==> src/rtl/multiplier.sv <==
`default_nettype none
// ============================================================================
// multiplier : iterative shift-add unsigned multiplier, one partial product per clock
// Revision   : 1.0
// ============================================================================
module multiplier #(
  parameter int DATA_WIDTH = 16
) (
  input  logic                      Clk,
  input  logic                      nReset,
  input  logic [DATA_WIDTH-1:0]     InputA,
  input  logic [DATA_WIDTH-1:0]     InputB,
  input  logic                      Start,
  output logic [2*DATA_WIDTH-1:0]   Product,
  output logic                      Ready
);

  localparam int              CNT_W    = $clog2(DATA_WIDTH + 1);
  localparam logic [CNT_W-1:0] c_steps = CNT_W'(DATA_WIDTH);
  localparam logic [CNT_W-1:0] c_one   = CNT_W'(1);
  localparam logic [0:0]      c_idle   = 1'b0;
  localparam logic [0:0]      c_run    = 1'b1;

  logic [0:0]              r_state;
  logic [0:0]              w_state_next;
  logic [2*DATA_WIDTH-1:0] r_mcand;
  logic [2*DATA_WIDTH-1:0] r_acc;
  logic [DATA_WIDTH-1:0]   r_mplier;
  logic [CNT_W-1:0]        r_count;
  logic [2*DATA_WIDTH-1:0] w_acc_sum;
  logic                    w_last_step;
  logic                    w_accept;

  assign w_acc_sum   = r_mplier[0] ? (r_acc + r_mcand) : r_acc;
  assign w_last_step = (r_count == c_one);
  assign w_accept    = (r_state == c_idle) && Start;

  always_ff @(posedge Clk or negedge nReset) begin
    if (!nReset) begin
      r_state <= c_idle;
    end else begin
      r_state <= w_state_next;
    end
  end

  always_comb begin
    w_state_next = r_state;
    case (r_state)
      c_idle:  if (Start) w_state_next = c_run;
      c_run:   if (w_last_step) w_state_next = c_idle;
      default: w_state_next = c_idle;
    endcase
  end

  always_comb begin
    Ready = (r_state == c_idle);
  end

  // Product is written only on the final step so partial sums never appear.
  always_ff @(posedge Clk or negedge nReset) begin
    if (!nReset) begin
      r_mcand  <= '0;
      r_mplier <= '0;
      r_acc    <= '0;
      r_count  <= '0;
      Product  <= '0;
    end else if (w_accept) begin
      r_mcand  <= {{DATA_WIDTH{1'b0}}, InputA};
      r_mplier <= InputB;
      r_acc    <= '0;
      r_count  <= c_steps;
    end else if (r_state == c_run) begin
      r_acc    <= w_acc_sum;
      r_mcand  <= r_mcand << 1;
      r_mplier <= r_mplier >> 1;
      r_count  <= r_count - c_one;
      if (w_last_step) begin
        Product <= w_acc_sum;
      end
    end
  end

endmodule
`default_nettype wire

==> config.mk <==
export PLATFORM = ihp-sg13g2
export DESIGN_NAME = multiplier
export DESIGN_NICKNAME = d
export VERILOG_FILES = /design/src/rtl/multiplier.sv
export SDC_FILE = /design/constraint.sdc
export NUM_CORES = 1
export LEC_CHECK = 0
export BUFFER_PORTS_ARGS = -buffer_cell sg13g2_buf_2
export CORE_MARGIN = 20
export CORE_UTILIZATION = 55
export DETAILED_ROUTE_END_ITERATION = 12
export PLACE_DENSITY = 0.76
export REMOVE_ABC_BUFFERS = 1
export SKIP_CTS_REPAIR_TIMING = 1
export SLEW_MARGIN = 5
export SYNTH_ARGS = -nofsm -noshare
export SYNTH_HDL_FRONTEND = slang
export SYNTH_SLANG_ARGS = --single-unit
==> constraint.sdc <==
create_clock -name Clk -period 5.1 [get_ports Clk]
set_input_delay 1.02 -clock Clk [delete_from_list [all_inputs] [get_ports Clk]]
set_output_delay 1.02 -clock Clk [all_outputs]
set_load 0.1 [all_outputs]
==> impl_metrics.toml, run 1 <==
[cells_and_area]
diodes = 0
fill_cells = 1159
drive_above_1_share_pct = 12.4
final_nets = 1022
area_growth_pct = 13.9
instances_no_fill = 995

[route]
wl_per_cell_microns = 23.6
drc_errors = 0
dr_wl_metal4_microns = 621
dr_wl_metal3_mm = 10.6
avgViaCountPerCell = 6.18
antenna_left = 0
drt_iter0_drc = 355
route.vias.total = 6146
wl_metal2_mm = 12.3
first_pass_iters = 5
routed_wl_mm = 23.5

[flow_run]
maxCapViolCount = 0

[cts]
htreeDepth = 5
path_clk_slew_ns = 0.02
clkSinkCount = 118
cts_buffer_depth = 3
cts_buffers = 49
clk_latency_ns = 0.37
cts-root-buf = "buf_8"
cts_tree = "built"

[global_route]
grtUsageTotal_pct = 8.55
grt_pass1_wl_mm = 38.0
grt.overflow.total = 0
antenna_found_initial = 0
grt_pass1_vias = 6164
grt_max_degree = 17

[sta]
fin_skew_ns = 0.00611
rsz0062_at_grt = "false"
finalHoldViolations = 0
fin_tns_setup_ns = 0
period_share_pct = 45.8
worst_pin_slew_ns = 0.420
setup-violations-final = 0
fin_crit_ns = 2.33
drv_fanout = 1
maxSlewHeadroom_pct = 83.2
slew_viol_final = 0
fmax_mhz = 428

[worst_setup_path]
cp.required_ns = 5.35
critPathArrivalTime_ns = 2.59
end_kind = "flip-flop"
cp-start-kind = "flip-flop"
reg2reg_slack_ns = 2.77
path_max_fanout = 6
critPathKind = "flip-flop to flip-flop"

[outcome]
violations = "fanout limit"
status = "finished, violations left"

[logic_synthesis]
ys_types = 36
synth.largest_area_cell = "dfrbpq_1"
synthCells = 882
syn_area_per_cell_sq_um = 14.9
yosys_warnings = 1
synth_top_area_share_pct = 44.1
synth_area_sq_mm = 0.0131
netlist_top_cells_area = "dfrbpq_1, a21oi_1, o21ai_1"
ys_seq_area_share_pct = 44.1
synth-seq-cells = 118

[pwr]
ir_drop_v = 0.00496
switching_power_w = 0.00172
power_frac_seq_pct = 41.1
power.share.clock_pct = 26.0
p_leak_nw = 625
power.density_mw_per_mm2 = 337
internal_power_w = 0.00331
combPwrFrac_pct = 32.9
switching_share_pct = 34.2

[floorplan]
initial_core_util_pct = 56.3
die_h_microns = 194
die_x_microns = 194
die_area_sq_mm = 0.0378
coreArea_sq_mm = 0.0233
row_count = 40
ios = 68
nWellTaps = 0

[worst_hold_path]
hp-class = "flip-flop to flip-flop"

[place]
dpl.cell_count = 936
gp_congestion = 0.523
port_buffers = 67
hpwlAfterDp_mm = 16.9
[worst max-delay path, cell delays in order, from the launching register on]
cell	delay, ns
dfrbpq_1	0.22
a22oi_1	0.11
nand3_1	0.14
a22oi_1	0.19
o21ai_1	0.13
a221oi_1	0.38
a221oi_1	0.22
or3_1	0.21
a221oi_1	0.17
xnor2_1	0.13
nand2_2	0.07
xnor2_1	0.12
a21o_1	0.13
[registers in the layout, summed over array words and instances (netlist names)]
register,count
r_count,5
r_mcand,32
r_state,1
r_acc,32
r_mplier,16
Product,32
[placed cells by master, fill, tap and decap left out, drive strengths merged, types with 14 or more instances in the layout]
| cell | n |
|---|---|
| nand2 | 92 |
| nor2 | 60 |
| a221oi | 14 |
| dfrbpq | 118 |
| and2 | 40 |
| inv | 78 |
| nand3 | 17 |
| buf | 197 |
| a21o | 15 |
| nor3 | 14 |
| a21oi | 80 |
| a22oi | 39 |
| xor2 | 25 |
| o21ai | 79 |
| xnor2 | 41 |
[power groups by stage]
stage	combinational, W	clock, W	sequential [W]
after floorplan	0.000807	0	0.00248
after global placement	0.00161	0	0.00207
after detailed placement	0.00164	0	0.00208
after CTS	0.00165	0.00131	0.00207
after global routing	0.00180	0.00136	0.00211
final	0.00165	0.00131	0.00207
[synth_stat cells]
cell / n
a21oi_2: 1
and4_1: 1
nand2_1: 91
nor2b_2: 1
buf_2: 10
nor4_1: 11
o21ai_1: 79
a22oi_1: 39
and2_1: 40
nand4_1: 10
buf_1: 57
nand2_2: 1
xnor2_1: 41
a21o_1: 15
nand3b_1: 12
and3_1: 4
dfrbpq_1: 118
nor3_2: 1
xor2_1: 25
nand3_1: 17
buf_8: 4
nand2b_1: 7
a221oi_1: 14
nor4_2: 1
nor2_1: 59
or2_2: 1
inv_1: 68
buf_4: 23
nor2b_1: 9
or2_1: 9
or3_1: 6
or4_1: 2
nor3_1: 13
nor2_2: 1
a21oi_1: 79
mux2_1: 12
[logic make-up after synthesis]
logic type | after synthesis | synth area share, %
buffers and inverters | 162 | 9.94
AO/OA/AOI/OAI | 227 | 17.3
multiplexers | 12 | 1.66
XOR/XNOR | 66 | 7.31
AND/OR/NAND/NOR | 297 | 19.7
flip-flops | 118 | 44.1
[worst paths after layout]
check,from,to,cells past startpoint
worst max register to register,r_acc[2],r_acc[21],12
worst min register to register,r_mplier[3],r_mplier[2],2
min in group asynchronous,nReset,r_mplier[6],1
worst max-delay path,r_acc[2],r_acc[21],12
worst min-delay path,r_mplier[3],r_mplier[2],2
max in group asynchronous,nReset,Product[16],5
[cell type report]
cell class,count,area (sq um),share of cell area [%]
clock buffer,49,1500,10.1
timing repair buffer,148,1200,8.01
sequential,118,5780,38.7
multi-input combinational,602,6030,40.4
inverter,68,370,2.48
clock inverter,10,54.4,0.365
[routing by layer]
metal / GRT usage, % / vias to the layer above / share of wire, %
Metal1: - / 3268 / -
Metal2: 20.9 / 2760 / 52
Metal3: 14.0 / 118 / 45
Metal4: 0 / 0 / 2.6
Metal5: 0 / - / 0
[through the flow]
| stage | utilization [%] | instance area (sq um) | hold WS (ns) | total power (W) | setup slack, ns |
|---|---|---|---|---|---|
| global route | 64.1 | 14900 | 0.303 | 0.00527 | 2.60 |
| floorplan | - | 12200 | 0.268 | 0.00329 | 1.96 |
| finish | 64.1 | 14900 | 0.284 | 0.00503 | 2.77 |
| global placement | 57.4 | 13400 | 0.271 | 0.00368 | 2.80 |
| detailed placement | 57.4 | 13400 | 0.279 | 0.00371 | 2.75 |
| CTS | 64.1 | 14900 | 0.286 | 0.00503 | 2.74 |
Note: power is estimated with default switching activity, not from simulation.
==> run 2: changes to the inputs <==
- CORE_UTILIZATION: 55 -> 54
- PLACE_DENSITY: 0.76 -> 0.78
- clock period: 5.1 -> 2.1 ns (I/O delays scaled with it)
==> run 2 against run 1 <==
Against the previous run: the flow still finishes with violations (fanout limit); critical path depth is 1 lower; first-iteration DRC count is 2.3% higher; worst setup slack worse by 2.7 ns; core utilization is 1.1 points higher; design area is 2.7% higher; routed wire length is 3.8% higher; highest routed layer is now Metal5.
==> impl_metrics.toml, run 2 (synthesis gave the netlist of run 1 again) <==
[outcome]
status = "finished, violations left"
violations = "fanout limit"

[route]
avgViaCountPerCell = 6.17
routed_wl_mm = 24.4
drt_iter0_drc = 363
wl_per_cell_microns = 23.5
first_pass_iters = 5
drc_errors = 0
route.vias.total = 6382
antenna_left = 0

[sta]
whs_ns = 0.241
worst_pin_slew_ns = 0.341
fmax_mhz = 486
finalHoldViolations = 0
slew_viol_final = 0
period_share_pct = 97.9
setup-violations-final = 0
maxSlewHeadroom_pct = 86.4
drv_fanout = 1
fin_skew_ns = 0.00607
fin_crit_ns = 2.06
rsz0062_at_grt = "true"

[worst_setup_path]
worstRegToRegCells = 11
reg2reg_slack_ns = 0.04
critPathLaunch = "r_acc[14]"
end_kind = "flip-flop"
crit_end = "Product[30]"
path_max_fanout = 7
rr_endpoint = "Product[30]"
critPathKind = "flip-flop to flip-flop"
critPathArrivalTime_ns = 2.30
r2r-start = "r_acc[14]"
cp-start-kind = "flip-flop"
cp.required_ns = 2.34

[floorplan]
nWellTaps = 0
die_x_microns = 196
die_area_sq_mm = 0.0383
coreArea_sq_mm = 0.0235
die_h_microns = 196
ios = 68
initial_core_util_pct = 55.8
row_count = 40

[place]
placed_area_sq_mm = 0.0136
hpwlAfterDp_mm = 17.6
gp_congestion = 0.513
dpl.cell_count = 964
port_buffers = 67

[pwr]
p_leak_nw = 618
finalPower_w = 0.0124
ir_drop_v = 0.0146
power.density_mw_per_mm2 = 808

[cells_and_area]
instances_no_fill = 1035
diodes = 0
drive_above_1_share_pct = 14.0
final_common_cell = "buf_1"
final_nets = 1062
top_regs = "Product (32), r_acc (32), r_mcand (32)"
final_core_util_pct = 65.2
area_growth_pct = 16.9
final_cell_area_sq_mm = 0.0153
final_cell_mix = "buf_1, dfrbpq_1, nand2_1"

[flow_run]
maxCapViolCount = 0

[global_route]
grt_pass1_wl_mm = 38.4
grt_pass1_vias = 6159
grt.overflow.total = 0
grt_max_degree = 17
grtUsageTotal_pct = 8.32
antenna_found_initial = 0

[cts]
clkSinkCount = 118
path_clk_slew_ns = 0.03
cts-root-buf = "buf_8"
cts_buffer_depth = 3
htreeDepth = 5
cts_buffers = 49
cts_tree = "built"
clk_latency_ns = 0.36

[worst_hold_path]
hp-class = "input port to flip-flop"
hold_path_startpoint = "InputA[0]"
[run 2: changes by cell type in the layout (fill, tap and decap cells not counted), moves of 4 or more]
cell	delta
dfrbpq_2	+6
buf_2	+4
a21oi_1	-4
a21oi_2	+4
nor4_2	+5
dfrbpq_1	-6
buf_1	+35
nor4_1	-5
[run 2: layout make-up]
cell class | instances | area (sq um)
Inverter | 68 | 370
Fill cell | 1151 | 8180
Clock inverter | 10 | 54.4
Multi-Input combinational cell | 602 | 6110
Timing Repair Buffer | 188 | 1500
Clock buffer | 49 | 1500
Sequential cell | 118 | 5790
[run 2: worst max-delay path: stages, from the launching register on]
cell and delay [ns]:
dfrbpq_1 0.24, a21o_1 0.16, a221oi_1 0.21, nor4_2 0.10
o21ai_1 0.16, a21oi_2 0.12, or2_1 0.17, a21o_1 0.14
a21o_1 0.15, o21ai_1 0.16, a221oi_1 0.12, or4_1 0.21
[run 2: how the worst min path moves through the flow]
stage / depth (start not counted) / endpoint / slack (ns)
after floorplan: 2 / r_mplier[14] / 0.27
after global placement: 2 / r_mplier[3] / 0.27
after detailed placement: 2 / r_mplier[1] / 0.28
after CTS: 3 / r_mcand[0] / 0.22
after global routing: 3 / r_mcand[0] / 0.23
final: 3 / r_mcand[0] / 0.24
[run 2: layer usage]
| layer | up-vias | share of wire (%) | global-route usage [%] | wire, microns |
|---|---|---|---|---|
| Metal1 | 3344 | - | - | - |
| Metal2 | 2855 | 52 | 20.3 | 12700 |
| Metal5 | - | 0.078 | 0 | 19 |
| Metal3 | 181 | 44 | 13.5 | 10700 |
| Metal4 | 2 | 4.0 | 0.253 | 984 |
[run 2: stage by stage]
stage | worst slack, ns | TNS [ns]
CTS | 0.00460 | 0
global placement | 0.0853 | 0
floorplan | -0.549 | -31.50
detailed placement | 0.00968 | 0
finish | 0.0439 | 0
global route | -0.0943 | -0.581
[run 2: where the power goes]
| part | total [W] | switching, W | internal [W] |
|---|---|---|---|
| registers | 0.00503 | 0.000636 | 0.00440 |
| logic | 0.00418 | 0.00272 | 0.00146 |
| clock network | 0.00317 | 0.000907 | 0.00227 |
| total | 0.0124 | 0.00426 | 0.00812 |
